==> config.mk <==
export PLATFORM = ihp-sg13g2
export DESIGN_NAME = reg_bus_master_flat
export DESIGN_NICKNAME = d
export VERILOG_FILES = /design/src/rtl/reg_bus_master_if.sv /design/src/rtl/reg_bus_master.sv /design/src/flat_wrapper.sv
export SDC_FILE = /design/constraint.sdc
export NUM_CORES = 1
export LEC_CHECK = 0
export BUFFER_PORTS_ARGS = -buffer_cell sg13g2_buf_2
export CORE_ASPECT_RATIO = 1.75
export CORE_MARGIN = 20
export CORE_UTILIZATION = 38
export DETAILED_ROUTE_END_ITERATION = 16
export PLACE_DENSITY = 0.68
export RECOVER_POWER = 100
export SYNTH_ARGS = -nofsm -noshare
export SYNTH_HDL_FRONTEND = slang
export SYNTH_SLANG_ARGS = --single-unit
==> constraint.sdc <==
create_clock -name clk_usb -period 2.9 [get_ports clk_usb]
set_input_delay 0 -clock clk_usb [delete_from_list [all_inputs] [get_ports clk_usb]]
set_output_delay 0 -clock clk_usb [all_outputs]
set_load 0.03 [all_outputs]
==> src/rtl/reg_bus_master_if.sv <==
// Command/response byte streams plus the clk_usb register bus, as seen by the
// register bus initiator (master) and by the host and responders (slave).
interface reg_bus_master_if #(
  parameter int pBYTECNT_SIZE = 7
);
  logic [7:0]               cmd_data;
  logic                     cmd_valid;
  logic                     cmd_ready;
  logic [7:0]               rsp_data;
  logic                     rsp_valid;
  logic                     rsp_ready;
  logic [7:0]               reg_address;
  logic [pBYTECNT_SIZE-1:0] reg_bytecnt;
  logic [7:0]               reg_datai;
  logic                     reg_read;
  logic                     reg_write;
  logic [7:0]               reg_datao;

  modport master (
    input  cmd_data, cmd_valid, rsp_ready, reg_datao,
    output cmd_ready, rsp_data, rsp_valid,
    output reg_address, reg_bytecnt, reg_datai, reg_read, reg_write
  );

  modport slave (
    output cmd_data, cmd_valid, rsp_ready, reg_datao,
    input  cmd_ready, rsp_data, rsp_valid,
    input  reg_address, reg_bytecnt, reg_datai, reg_read, reg_write
  );
endinterface

==> src/rtl/reg_bus_master.sv <==
// Register bus initiator: decodes OPCODE/ADDR/LEN(/data) command frames into
// reg_read/reg_write bursts and streams read data or a status byte back.
module reg_bus_master #(
  parameter int pBYTECNT_SIZE = 7,
  parameter int pREAD_LATENCY = 1
) (
  input  logic              clk_usb,
  input  logic              reset_n,
  reg_bus_master_if.master  bus,
  output logic              busy
);
  localparam int MAXB = 1 << pBYTECNT_SIZE;

  typedef enum logic [3:0] {
    IDLE, ADDR, LEN, WDATA, WSTROBE, RSTROBE, RWAIT, RSEND, STATUS
  } state_t;

  state_t                   state, state_nx;
  logic                     is_read, is_read_nx;
  logic [7:0]               addr_nx, datai_nx, rsp_data_nx;
  logic [pBYTECNT_SIZE-1:0] bcnt_nx, last, last_nx;
  logic [1:0]               wait_cnt, wait_cnt_nx;
  logic                     accept, len_bad, at_last;

  // Gating with reset_n keeps the host from handing over a byte while held in reset.
  assign bus.cmd_ready = reset_n & (state inside {IDLE, ADDR, LEN, WDATA});
  assign accept        = bus.cmd_valid & bus.cmd_ready;
  assign len_bad       = (bus.cmd_data == 8'd0) || (int'({24'd0, bus.cmd_data}) > MAXB);
  assign at_last       = (bus.reg_bytecnt == last);
  assign busy          = (state != IDLE);

  always_ff @(posedge clk_usb or negedge reset_n) begin
    if (!reset_n) begin
      state           <= IDLE;
      is_read         <= 1'b0;
      bus.reg_address <= '0;
      bus.reg_bytecnt <= '0;
      bus.reg_datai   <= '0;
      bus.rsp_data    <= '0;
      last            <= '0;
      wait_cnt        <= '0;
    end else begin
      state           <= state_nx;
      is_read         <= is_read_nx;
      bus.reg_address <= addr_nx;
      bus.reg_bytecnt <= bcnt_nx;
      bus.reg_datai   <= datai_nx;
      bus.rsp_data    <= rsp_data_nx;
      last            <= last_nx;
      wait_cnt        <= wait_cnt_nx;
    end
  end

  always_comb begin
    state_nx      = state;
    is_read_nx    = is_read;
    addr_nx       = bus.reg_address;
    bcnt_nx       = bus.reg_bytecnt;
    datai_nx      = bus.reg_datai;
    rsp_data_nx   = bus.rsp_data;
    last_nx       = last;
    wait_cnt_nx   = wait_cnt;
    bus.rsp_valid = 1'b0;
    bus.reg_read  = 1'b0;
    bus.reg_write = 1'b0;
    unique case (state)
      IDLE: if (accept) begin
        if (bus.cmd_data == 8'h00 || bus.cmd_data == 8'h01) begin
          is_read_nx = bus.cmd_data[0];
          state_nx   = ADDR;
        end else begin
          rsp_data_nx = 8'hE1;
          state_nx    = STATUS;
        end
      end
      ADDR: if (accept) begin
        addr_nx  = bus.cmd_data;
        state_nx = LEN;
      end
      LEN: if (accept) begin
        bcnt_nx = '0;
        if (len_bad) begin
          rsp_data_nx = 8'hE2;
          state_nx    = STATUS;
        end else begin
          // Store the index of the final byte so the burst end is a plain compare.
          last_nx  = pBYTECNT_SIZE'(bus.cmd_data - 8'd1);
          state_nx = is_read ? RSTROBE : WDATA;
        end
      end
      WDATA: if (accept) begin
        datai_nx = bus.cmd_data;
        state_nx = WSTROBE;
      end
      WSTROBE: begin
        bus.reg_write = 1'b1;
        if (at_last) begin
          rsp_data_nx = 8'h00;
          state_nx    = STATUS;
        end else begin
          bcnt_nx  = bus.reg_bytecnt + 1'b1;
          state_nx = WDATA;
        end
      end
      RSTROBE: begin
        bus.reg_read = 1'b1;
        wait_cnt_nx  = 2'd1;
        state_nx     = RWAIT;
      end
      // Stay pREAD_LATENCY cycles; the last of them is the one reg_datao is valid in.
      RWAIT: begin
        if (wait_cnt == 2'(pREAD_LATENCY)) begin
          rsp_data_nx = bus.reg_datao;
          state_nx    = RSEND;
        end else begin
          wait_cnt_nx = wait_cnt + 2'd1;
        end
      end
      RSEND: begin
        bus.rsp_valid = 1'b1;
        if (bus.rsp_ready) begin
          if (at_last) begin
            state_nx = IDLE;
          end else begin
            bcnt_nx  = bus.reg_bytecnt + 1'b1;
            state_nx = RSTROBE;
          end
        end
      end
      STATUS: begin
        bus.rsp_valid = 1'b1;
        if (bus.rsp_ready) state_nx = IDLE;
      end
      default: state_nx = IDLE;
    endcase
  end
endmodule

==> src/flat_wrapper.sv <==
// flat-port wrapper written by rule: the top's interface ports become plain ports
module reg_bus_master_flat 
#(
  parameter int pBYTECNT_SIZE = 7,
  parameter int pREAD_LATENCY = 1
)
  (clk_usb, reset_n, busy, bus_cmd_data, bus_cmd_valid, bus_rsp_ready, bus_reg_datao, bus_cmd_ready, bus_rsp_data, bus_rsp_valid, bus_reg_address, bus_reg_bytecnt, bus_reg_datai, bus_reg_read, bus_reg_write);
  reg_bus_master_if #(.pBYTECNT_SIZE(pBYTECNT_SIZE)) bus_i ();
  input  logic clk_usb;
  input  logic reset_n;
  output logic busy;
  input wire logic [$bits(bus_i.cmd_data)-1:0] bus_cmd_data;
  input wire logic [$bits(bus_i.cmd_valid)-1:0] bus_cmd_valid;
  input wire logic [$bits(bus_i.rsp_ready)-1:0] bus_rsp_ready;
  input wire logic [$bits(bus_i.reg_datao)-1:0] bus_reg_datao;
  output wire logic [$bits(bus_i.cmd_ready)-1:0] bus_cmd_ready;
  output wire logic [$bits(bus_i.rsp_data)-1:0] bus_rsp_data;
  output wire logic [$bits(bus_i.rsp_valid)-1:0] bus_rsp_valid;
  output wire logic [$bits(bus_i.reg_address)-1:0] bus_reg_address;
  output wire logic [$bits(bus_i.reg_bytecnt)-1:0] bus_reg_bytecnt;
  output wire logic [$bits(bus_i.reg_datai)-1:0] bus_reg_datai;
  output wire logic [$bits(bus_i.reg_read)-1:0] bus_reg_read;
  output wire logic [$bits(bus_i.reg_write)-1:0] bus_reg_write;
  assign bus_i.cmd_data = bus_cmd_data;
  assign bus_i.cmd_valid = bus_cmd_valid;
  assign bus_i.rsp_ready = bus_rsp_ready;
  assign bus_i.reg_datao = bus_reg_datao;
  assign bus_cmd_ready = bus_i.cmd_ready;
  assign bus_rsp_data = bus_i.rsp_data;
  assign bus_rsp_valid = bus_i.rsp_valid;
  assign bus_reg_address = bus_i.reg_address;
  assign bus_reg_bytecnt = bus_i.reg_bytecnt;
  assign bus_reg_datai = bus_i.reg_datai;
  assign bus_reg_read = bus_i.reg_read;
  assign bus_reg_write = bus_i.reg_write;
  reg_bus_master #(.pBYTECNT_SIZE(pBYTECNT_SIZE), .pREAD_LATENCY(pREAD_LATENCY)) u_core (.clk_usb(clk_usb), .reset_n(reset_n), .bus(bus_i), .busy(busy));
endmodule
==> results_dict.tcl, run 1 <==
set metrics [dict create \
    status "completed" \
    routed_wl_mm 9.126 \
    diodes 0 \
    crit_start "u_core.state[1]" \
    clkLatencyLatePin_ns 0.17 \
    drv_fanout 0 \
    final-max-slew-violation-count 0 \
    synth_area_leader_cell "dfrbpq_1" \
    hp-class "primary input to register" \
    rsz0062_at_grt "no" \
    dr_wl_metal3_mm 3.388 \
    final_util_pct 44.43 \
    r2r-start "u_core.state[1]" \
    num_rows 37 \
    fin_area_sq_mm 0.005040 \
    multiInputGateArea_sq_mm 0.002023 \
    area_growth_pct 13.62 \
    clkTransAtPathRegs_ns 0.03 \
    worst_slew_pin_slew_ns 0.4978 \
    drv_cap 0 \
    startpoint_type "register" \
    synth_ff_type "dfrbpq_1" \
    cp_data_required_time_ns 2.96 \
    tns_ns 0 \
    clockBufferDepth 2 \
    cts_resized 0 \
    h-tree-depth 3 \
    p_leak_nw 412.7 \
    synth_nets 268 \
    grt_pass1_vias 2004 \
    cts_root_buf "buf_8" \
    drive_above_1_share_pct 9.748 \
    die_y_um 182.9 \
    ys_top_cells_by_area "dfrbpq_1 (50%), mux2_1 (11%), o21ai_1 (4.5%)" \
    grt_max_degree 9 \
    place.gp.congestion 0.5085 \
    synth_top_area_share_pct 49.70 \
    tritoncts "built" \
    post-route-min-period_ns 1.703 \
    first_iter_violations 118 \
    netlist_area_sq_mm 0.004436 \
    hp-start "bus_cmd_data[4]" \
    synth_commonest_cells "dfrbpq_1 (45), mux2_1 (27), o21ai_1 (22), nand2_1 (14), nor2_1 (14)" \
    setup_viol 0 \
    place_hpwl_mm 7.339 \
    grt_usage_pct 5.871 \
    ant_nets 0 \
    layout.nets 337 \
    dr_wl_metal4_um 525 \
    timing.fmax_ghz 0.5870 \
    avgViaCountPerCell 6.336 \
    syn_inst 248 \
    end_kind "register" \
    endpoint "u_core.bus.reg_bytecnt[6]" \
    cts-buffers-inserted 9 \
    ys.warnings.count 1 \
    antenna_found_initial 0 \
    finalCritPeriodShare_pct 58.74 \
    reg2reg_to "u_core.bus.reg_bytecnt[6]" \
    cp_max_fo 8 \
    ys_seq_elements 45 \
    die_area_sq_mm 0.02226 \
    crit_type "register to register" \
    postCtsSetupBuffers 0 \
    wirelength_metal2_mm 5.202 \
    reg2reg_depth 7 \
    post_dp_cell_area_sq_mm 0.004893 \
    drtPass1Iterations 4 \
    cts_hold_buffers 0 \
    r2r_slack_ns 1.20 \
    synth_cell_types 32 \
    wl_per_cell_um 28.70 \
    whs_ns 0.05325 \
    grt_overflow 0 \
    clock_skew_ns 0.005513 \
    grt_pass1_wl_mm 13.95 \
    syn_area_per_cell_sq_um 17.89 \
    seq_area_frac_synth_pct 49.70 \
    drcViolationCount 0 \
    vias 2015 \
    timing.final.hold_violations 0 \
    cts_sinks 45 \
    powerDensity_mw_per_mm2 495.5 \
    nWellTaps 0 \
    core-area_sq_mm 0.01135 \
    num-fill-cells 712 \
    die_width_um 121.7 \
    io_pins 56 \
    cp.arrival_ns 1.76 \
    max-vdd-ir-drop_v 0.004057 \
    initial_core_util_pct 39.10 \
    io_buffers 55 \
    total_power_mw 2.498 \
    synth.most_common_cell "dfrbpq_1" \
    regArea_sq_mm 0.002205 \
    slew_headroom_pct 80.15 \
]
==> worst min path at each step <==
stage	endpoint	depth (start not counted)
after floorplan	u_core.bus.reg_address[0]	0
after global placement	u_core.bus.reg_datai[6]	2
after detailed placement	u_core.bus.reg_address[7]	1
after CTS	u_core.bus.reg_datai[4]	2
after global routing	u_core.bus.reg_address[6]	2
final	u_core.bus.reg_datai[4]	2
==> cell type report <==
cell class / instances / area share (%)
clock inverters: 3 / 0.3240
clock buffers: 9 / 4.212
inverters: 9 / 0.9719
multi-input cells: 183 / 40.14
flip-flops and latches: 45 / 43.74
repair buffers: 69 / 10.62
==> state kept, by name, indices dropped and copies added (netlist names) <==
register	cells
u_core.bus.reg_datai	8
u_core.bus.rsp_data	8
u_core.bus.reg_bytecnt	7
u_core.state	4
u_core.wait_cnt	2
u_core.is_read	1
u_core.bus.reg_address	8
u_core.last	7
==> power breakdown <==
group	internal (mW)	switching, mW
Combinational	0.327	0.518
Sequential	1.16	0.102
Clock	0.231	0.155
==> cells in the final DEF, fill, tap and decap left out <==
master    Yosys  routed
a21o_1        6       6
a21oi_1      11      11
a221oi_1      1       1
a22oi_1       6       6
and2_1       11      12
and3_1        2       2
and4_1        1       1
buf_1         4      50
buf_2         1      19
buf_8         2       9
dfrbpq_1     45      45
inv_1         9      12
mux2_1       27      27
nand2_1      14      14
nand2b_1      7       7
nand3_1       7       7
nand3b_1      6       6
nand4_1       4       4
nor2_1       14      16
nor2_2        4       2
nor2b_1       6       8
nor3_1       11      11
nor4_1        1       1
nor4_2        1       1
o21ai_1      22      22
or2_1         4       4
or3_1         1       1
xnor2_1      12      12
xor2_1        1       1
==> per-stage QoR <==
stage,cells,worst slack (ns)
after CTS,318,1.306
final,318,1.197
after global routing,318,1.080
after detailed placement,306,1.314
after global placement,306,1.360
after floorplan,248,1.662
==> cell families after synthesis <==
| kind of cell | synth area share (%) |
|---|---|
| flip-flops | 49.70 |
| AND/OR/NAND/NOR | 20.41 |
| buffers and inverters | 4.336 |
| multiplexers | 11.04 |
| AO/OA/AOI/OAI | 10.26 |
| XOR/XNOR | 4.254 |
==> routing by layer <==
layer   up-vias  share of wire (%)  global-route usage [%]
Metal4        2                5.8                  0.5616
Metal2      903                 57                   16.37
Metal1     1039                  -                       -
Metal3       71                 37                   7.520
Metal5        -               0.11                       0
==> worst max-delay path, cell delays in order, from the launching register on <==
cell and delay (ns):
dfrbpq_1 0.23, buf_1 0.18, nor2b_1 0.30, and2_1 0.20, or3_1 0.13, nand3_1 0.24, a21o_1 0.19, a21o_1 0.11
(Power assumes the default switching activity.)
==> run 2, diff against run 1 <==
Settings changed: PLACE_DENSITY 0.68 to 0.71.
Clock period 2.9 ns to 1.45 ns, I/O delays scaled along.
==> run 2 against run 1 <==
- sequential share of layout area down 1.4 points
- critical path depth is 1 higher
- non-clock buffer count up 18
- combinational power grew 110%
- clock-buffer cell count is the same
- fmax is 29% higher
- cell area is 3.3% higher
==> results_dict.tcl, run 2 (synthesis results as in run 1) <==
set metrics [dict create \
    grt_overflow 0 \
    cp.arrival_ns 1.37 \
    whs_ns 0.05267 \
    routed_wl_mm 9.302 \
    placed_cells_incl_taps 323 \
    drtPass1Iterations 4 \
    grt_pass1_wl_mm 14.28 \
    r2r_slack_ns 0.13 \
    cts_root_buf "buf_8" \
    cts-buffers-inserted 9 \
    cts_sinks 45 \
    final_cell_mix "buf_1 (65), dfrbpq_1 (44), mux2_1 (27), o21ai_1 (22), buf_2 (20)" \
    grt_pass1_vias 2089 \
    p_leak_nw 407.9 \
    clockBufferDepth 2 \
    cp_max_fo 7 \
    status "completed" \
    core-area_sq_mm 0.01135 \
    cts_hold_buffers 0 \
    crit_path_frequent_cell "o21ai_1" \
    end_kind "register" \
    initial_core_util_pct 39.10 \
    num_rows 37 \
    worst_slew_pin_slew_ns 0.2701 \
    reg2reg_depth 8 \
    wl_per_cell_um 27.68 \
    hp-start "bus_cmd_data[6]" \
    die_width_um 121.7 \
    diodes 0 \
    io_pins 56 \
    grt_usage_pct 5.955 \
    clkTransAtPathRegs_ns 0.03 \
    grt_max_degree 9 \
    crit_type "register to register" \
    ant_nets 0 \
    drv_cap 0 \
    reg2reg_to "u_core.bus.reg_bytecnt[2]" \
    io_buffers 55 \
    cp_data_required_time_ns 1.50 \
    final-max-slew-violation-count 0 \
    cp_slowest_cell "dfrbpq_1" \
    clkLatencyLatePin_ns 0.17 \
    first_iter_violations 154 \
    clock_skew_ns 0.002348 \
    avgViaCountPerCell 6.188 \
    hold_end "u_core.bus.reg_address[6]" \
    cp_slowest_stage_delay_ns 0.26 \
    tritoncts "built" \
    slew_headroom_pct 89.23 \
    rsz0062_at_grt "no" \
    timing.fmax_ghz 0.7550 \
    setup_viol 0 \
    area_growth_pct 17.34 \
    timing.final.hold_violations 0 \
    drv_fanout 0 \
    final_cell_count_no_fill 336 \
    tns_ns 0 \
    drive_above_1_share_pct 11.01 \
    startpoint_type "register" \
    holdPathStages 2 \
    vias 2079 \
    max-vdd-ir-drop_v 0.005743 \
    hp-class "primary input to register" \
    post-route-min-period_ns 1.324 \
    worstPathCellList "nor2b_1, and2_1, buf_1, or3_1, nand3_1, buf_2, o21ai_1, o21ai_1" \
    place.gp.congestion 0.4950 \
    nWellTaps 0 \
    reg.largest.list "u_core.bus.reg_address: 8 flops, u_core.bus.reg_datai: 8 flops, u_core.bus.rsp_data: 8 flops" \
    layout.nets 355 \
    die_y_um 182.9 \
    place_hpwl_mm 7.658 \
    finalCritPeriodShare_pct 91.34 \
    layout_commonest_cell "buf_1" \
    drcViolationCount 0 \
    r2r-start "u_core.state[1]" \
    antenna_found_initial 0 \
    h-tree-depth 3 \
    powerDensity_mw_per_mm2 982.0 \
    die_area_sq_mm 0.02226 \
]
run 2: cell types whose count changed in the layout (fill, tap and decap cells not counted):
cell,change
buf_2,+1
buf_8,+1
dfrbpq_1,-1
dfrbpq_2,+1
nor2_2,+2
nor2_1,-2
buf_4,+1
buf_1,+15
run 2: through the flow:
step	utilization, %	power (mW)	instance area [sq um]	setup slack, ns
after CTS	46.38	5.223	5262	0.03332
after detailed placement	44.36	4.443	5033	0.05130
after global routing	45.88	5.388	5206	0.01383
final	45.88	5.112	5206	0.1255
after global placement	44.36	4.417	5033	0.09154
after floorplan	-	3.830	4436	0.2117
run 2: report_power, final:
| part | total [mW] | switching (mW) | internal (mW) |
|---|---|---|---|
| Clock | 0.765 | 0.303 | 0.462 |
| Combinational | 1.80 | 1.06 | 0.736 |
| Sequential | 2.55 | 0.218 | 2.33 |
run 2: repair_timing:
item	CTS	global route
endpoints found under the hold margin	0	0
resized for setup	0	2
setup buffers	0	1
setup endpoints to repair	0	11
run 2: layout make-up:
type / count / area [sq um]
clock buffers: 9 / 212.3
clock inverters: 3 / 16.33
fillers: 691 / 6140
inverters: 9 / 48.99
multi-input cells: 183 / 2030
flip-flops and latches: 45 / 2206
repair buffers: 87 / 691.3
run 2: routing by layer:
| layer | up-vias | global-route usage [%] | routed length, um |
|---|---|---|---|
| Metal1 | 1076 | - | - |
| Metal5 | - | 0 | 0 |
| Metal4 | 0 | 0.4368 | 640 |
| Metal3 | 82 | 7.388 | 3332 |
| Metal2 | 921 | 17.03 | 5329 |
run 2: worst max-delay path by stage:
stage	from	to	slack [ns]	depth (start not counted)
CTS	u_core.bus.reg_bytecnt[2]	u_core.bus.rsp_data[4]	0.03	6
detailed placement	u_core.bus.reg_bytecnt[2]	u_core.bus.rsp_data[4]	0.05	6
global route	u_core.state[1]	u_core.bus.reg_bytecnt[2]	0.01	8
finish	u_core.state[1]	u_core.bus.reg_bytecnt[2]	0.13	8
floorplan	u_core.bus.reg_bytecnt[0]	u_core.bus.rsp_data[0]	0.21	7
global placement	u_core.bus.reg_bytecnt[2]	u_core.bus.rsp_data[5]	0.09	6
run 2: worst max-delay path: cells and delay by family (launching register included):
family | cells | cell delay (ns)
simple gates | 4 | 0.50
flops | 1 | 0.26
buf+inv | 2 | 0.26
compound gates | 2 | 0.18
==> run 3, diff against run 2 <==
Settings changed: BUFFER_PORTS_ARGS -buffer_cell sg13g2_buf_2 to default, DONT_BUFFER_PORTS from default to 1, PLACE_DENSITY 0.71 to 0.65.
==> run 3 against run 2 <==
- the flow now finishes with violations (max-capacitance violations, max-fanout violations)
- register-to-register slack got worse by 0.05 ns
- global-route usage rose by 0.17 points
- sequential cell count unchanged
- cell count shrank 15%
- worst hold slack got worse by 0.034 ns
- non-clock buffer count down 49
- sequential share of layout area is 2.8 points higher
- first-iteration DRC count shrank 21%
- die area unchanged
- via count fell by 3.3%
- clock skew up 0.0020 ns
- critical path type unchanged
==> results_dict.tcl, run 3 (synthesis results as in run 1) <==
set metrics [dict create \
    timing.final.hold_violations 0 \
    p_leak_nw 424.9 \
    r2r-start "u_core.state[2]" \
    layout.nets 306 \
    ant_nets 0 \
    cp_slowest_stage_delay_ns 0.31 \
    die_y_um 182.9 \
    cts_sinks 45 \
    rsz0062_at_grt "no" \
    grt_pass1_wl_mm 14.11 \
    hp-class "primary input to register" \
    drcViolationCount 0 \
    antenna_found_initial 0 \
    multiInputGateArea_sq_mm 0.002032 \
    max-vdd-ir-drop_v 0.005521 \
    regArea_sq_mm 0.002205 \
    io_buffers 0 \
    area_growth_pct 10.02 \
    endpoint "u_core.bus.rsp_data[3]" \
    die_area_sq_mm 0.02226 \
    nWellTaps 0 \
    grt_max_degree 49 \
    tritoncts "built" \
    grt_usage_pct 6.126 \
    drive_above_1_share_pct 5.923 \
    reg2reg_to "u_core.bus.rsp_data[3]" \
    num-fill-cells 700 \
    post-route-min-period_ns 1.374 \
    drv_fanout 1 \
    final-max-slew-violation-count 0 \
    drv_cap 1 \
    powerDensity_mw_per_mm2 1020 \
    slew_headroom_pct 50.63 \
    place.gp.congestion 0.5059 \
    post_dp_cell_area_sq_mm 0.004498 \
    dr_wl_metal4_um 858 \
    io_pins 56 \
    cp_data_required_time_ns 1.50 \
    routed_wl_mm 9.657 \
    timing.fmax_ghz 0.7277 \
    dr_wl_metal3_mm 3.702 \
    grt_overflow 0 \
    grt_pass1_vias 1906 \
    diodes 0 \
    clock_skew_ns 0.004374 \
    reg.largest.list "u_core.bus.reg_address: 8 flops, u_core.bus.reg_datai: 8 flops, u_core.bus.rsp_data: 8 flops" \
    worst_slew_pin_slew_ns 1.238 \
    r2r_slack_ns 0.08 \
    crit_path_frequent_cell "nor2b_1" \
    drtPass1Iterations 4 \
    num_rows 37 \
    cp_max_fo 8 \
    vias 2010 \
    fin_area_sq_mm 0.004881 \
    setup_viol 0 \
    startpoint_type "register" \
    violations "max-capacitance violations, max-fanout violations" \
    final_cell_mix "dfrbpq_1 (45), mux2_1 (27), buf_1 (27), o21ai_1 (22), nor2_1 (15)" \
    place_hpwl_mm 7.190 \
    worstPathCellList "nor2b_1, and2_1, nor2b_1, nand3b_1, buf_2, mux2_1" \
    cp_slowest_cell "nor2b_1" \
    cts-buffers-inserted 9 \
    initial_core_util_pct 39.10 \
    tns_ns 0 \
    clkTransAtPathRegs_ns 0.03 \
    h-tree-depth 3 \
    final_util_pct 43.02 \
    finalCritPeriodShare_pct 94.77 \
    reg2reg_depth 6 \
    core-area_sq_mm 0.01135 \
    first_iter_violations 122 \
    wl_per_cell_um 33.65 \
    clkLatencyLatePin_ns 0.17 \
    cp.arrival_ns 1.43 \
    layout_commonest_cell "dfrbpq_1" \
    avgViaCountPerCell 7.003 \
    wirelength_metal2_mm 5.066 \
    clockBufferDepth 2 \
    cts_resized 0 \
    crit_start "u_core.state[2]" \
    die_width_um 121.7 \
    crit_type "register to register" \
    status "complete, but fails checks" \
    end_kind "register" \
    cts_root_buf "buf_8" \
]
-- run 3: routing by layer --
| metal | part of all wire (%) | track usage [%] | vias to the layer above |
|---|---|---|---|
| Metal1 | - | - | 977 |
| Metal3 | 38 | 8.183 | 97 |
| Metal2 | 52 | 16.74 | 931 |
| Metal5 | 0.30 | 0 | - |
| Metal4 | 8.9 | 0.4992 | 5 |
-- run 3: worst min path at each step --
stage	startpoint	end	cells after the start
after global placement	reset_n	u_core.bus.reg_datai[7]	0
after CTS	reset_n	u_core.bus.reg_datai[0]	0
final	bus_cmd_data[5]	u_core.last[6]	3
after global routing	bus_reg_datao[2]	u_core.bus.rsp_data[2]	2
after detailed placement	reset_n	u_core.bus.reg_datai[0]	0
after floorplan	reset_n	u_core.bus.reg_address[0]	0
-- run 3: cell type report --
cell class | instances | area share, %
repair buffers | 38 | 7.509
inverters | 9 | 1.004
multi-input cells | 183 | 41.64
flip-flops and latches | 45 | 45.17
clock buffers | 9 | 4.349
clock inverters | 3 | 0.3346
-- run 3: worst max-delay path: cells and delay by family (launching register included) --
family,cells,cell delay (ns)
flip-flops,1,0.23
multiplexers,1,0.19
buffers and inverters,1,0.15
AND/OR/NAND/NOR,4,0.68
-- run 3: power by group --
group	switching [mW]	total [mW]	internal, mW
Clock	0.320	0.783	0.462
Combinational	0.749	1.36	0.609
Sequential	0.502	2.84	2.33
-- run 3: metrics by stage --
stage | hold WS (ns) | power (mW) | std cells | setup WS, ns
final | 0.01880 | 4.977 | 287 | 0.07588
after global routing | 0.006944 | 5.220 | 287 | 0.005751
after CTS | -0.05781 | 4.997 | 285 | 0.001566
after detailed placement | 0.1283 | 4.174 | 264 | 0.006631
after global placement | 0.1320 | 4.150 | 264 | 0.08282
after floorplan | 0.09701 | 3.830 | 248 | 0.2117
-- run 3: repair_timing --
item | 4_1_cts | 5_1_grt
setup buffers | 0 | 1
endpoints found under the setup margin | 0 | 8
hold buffers | 9 | 1
hold endpoints to repair | 66 | 45
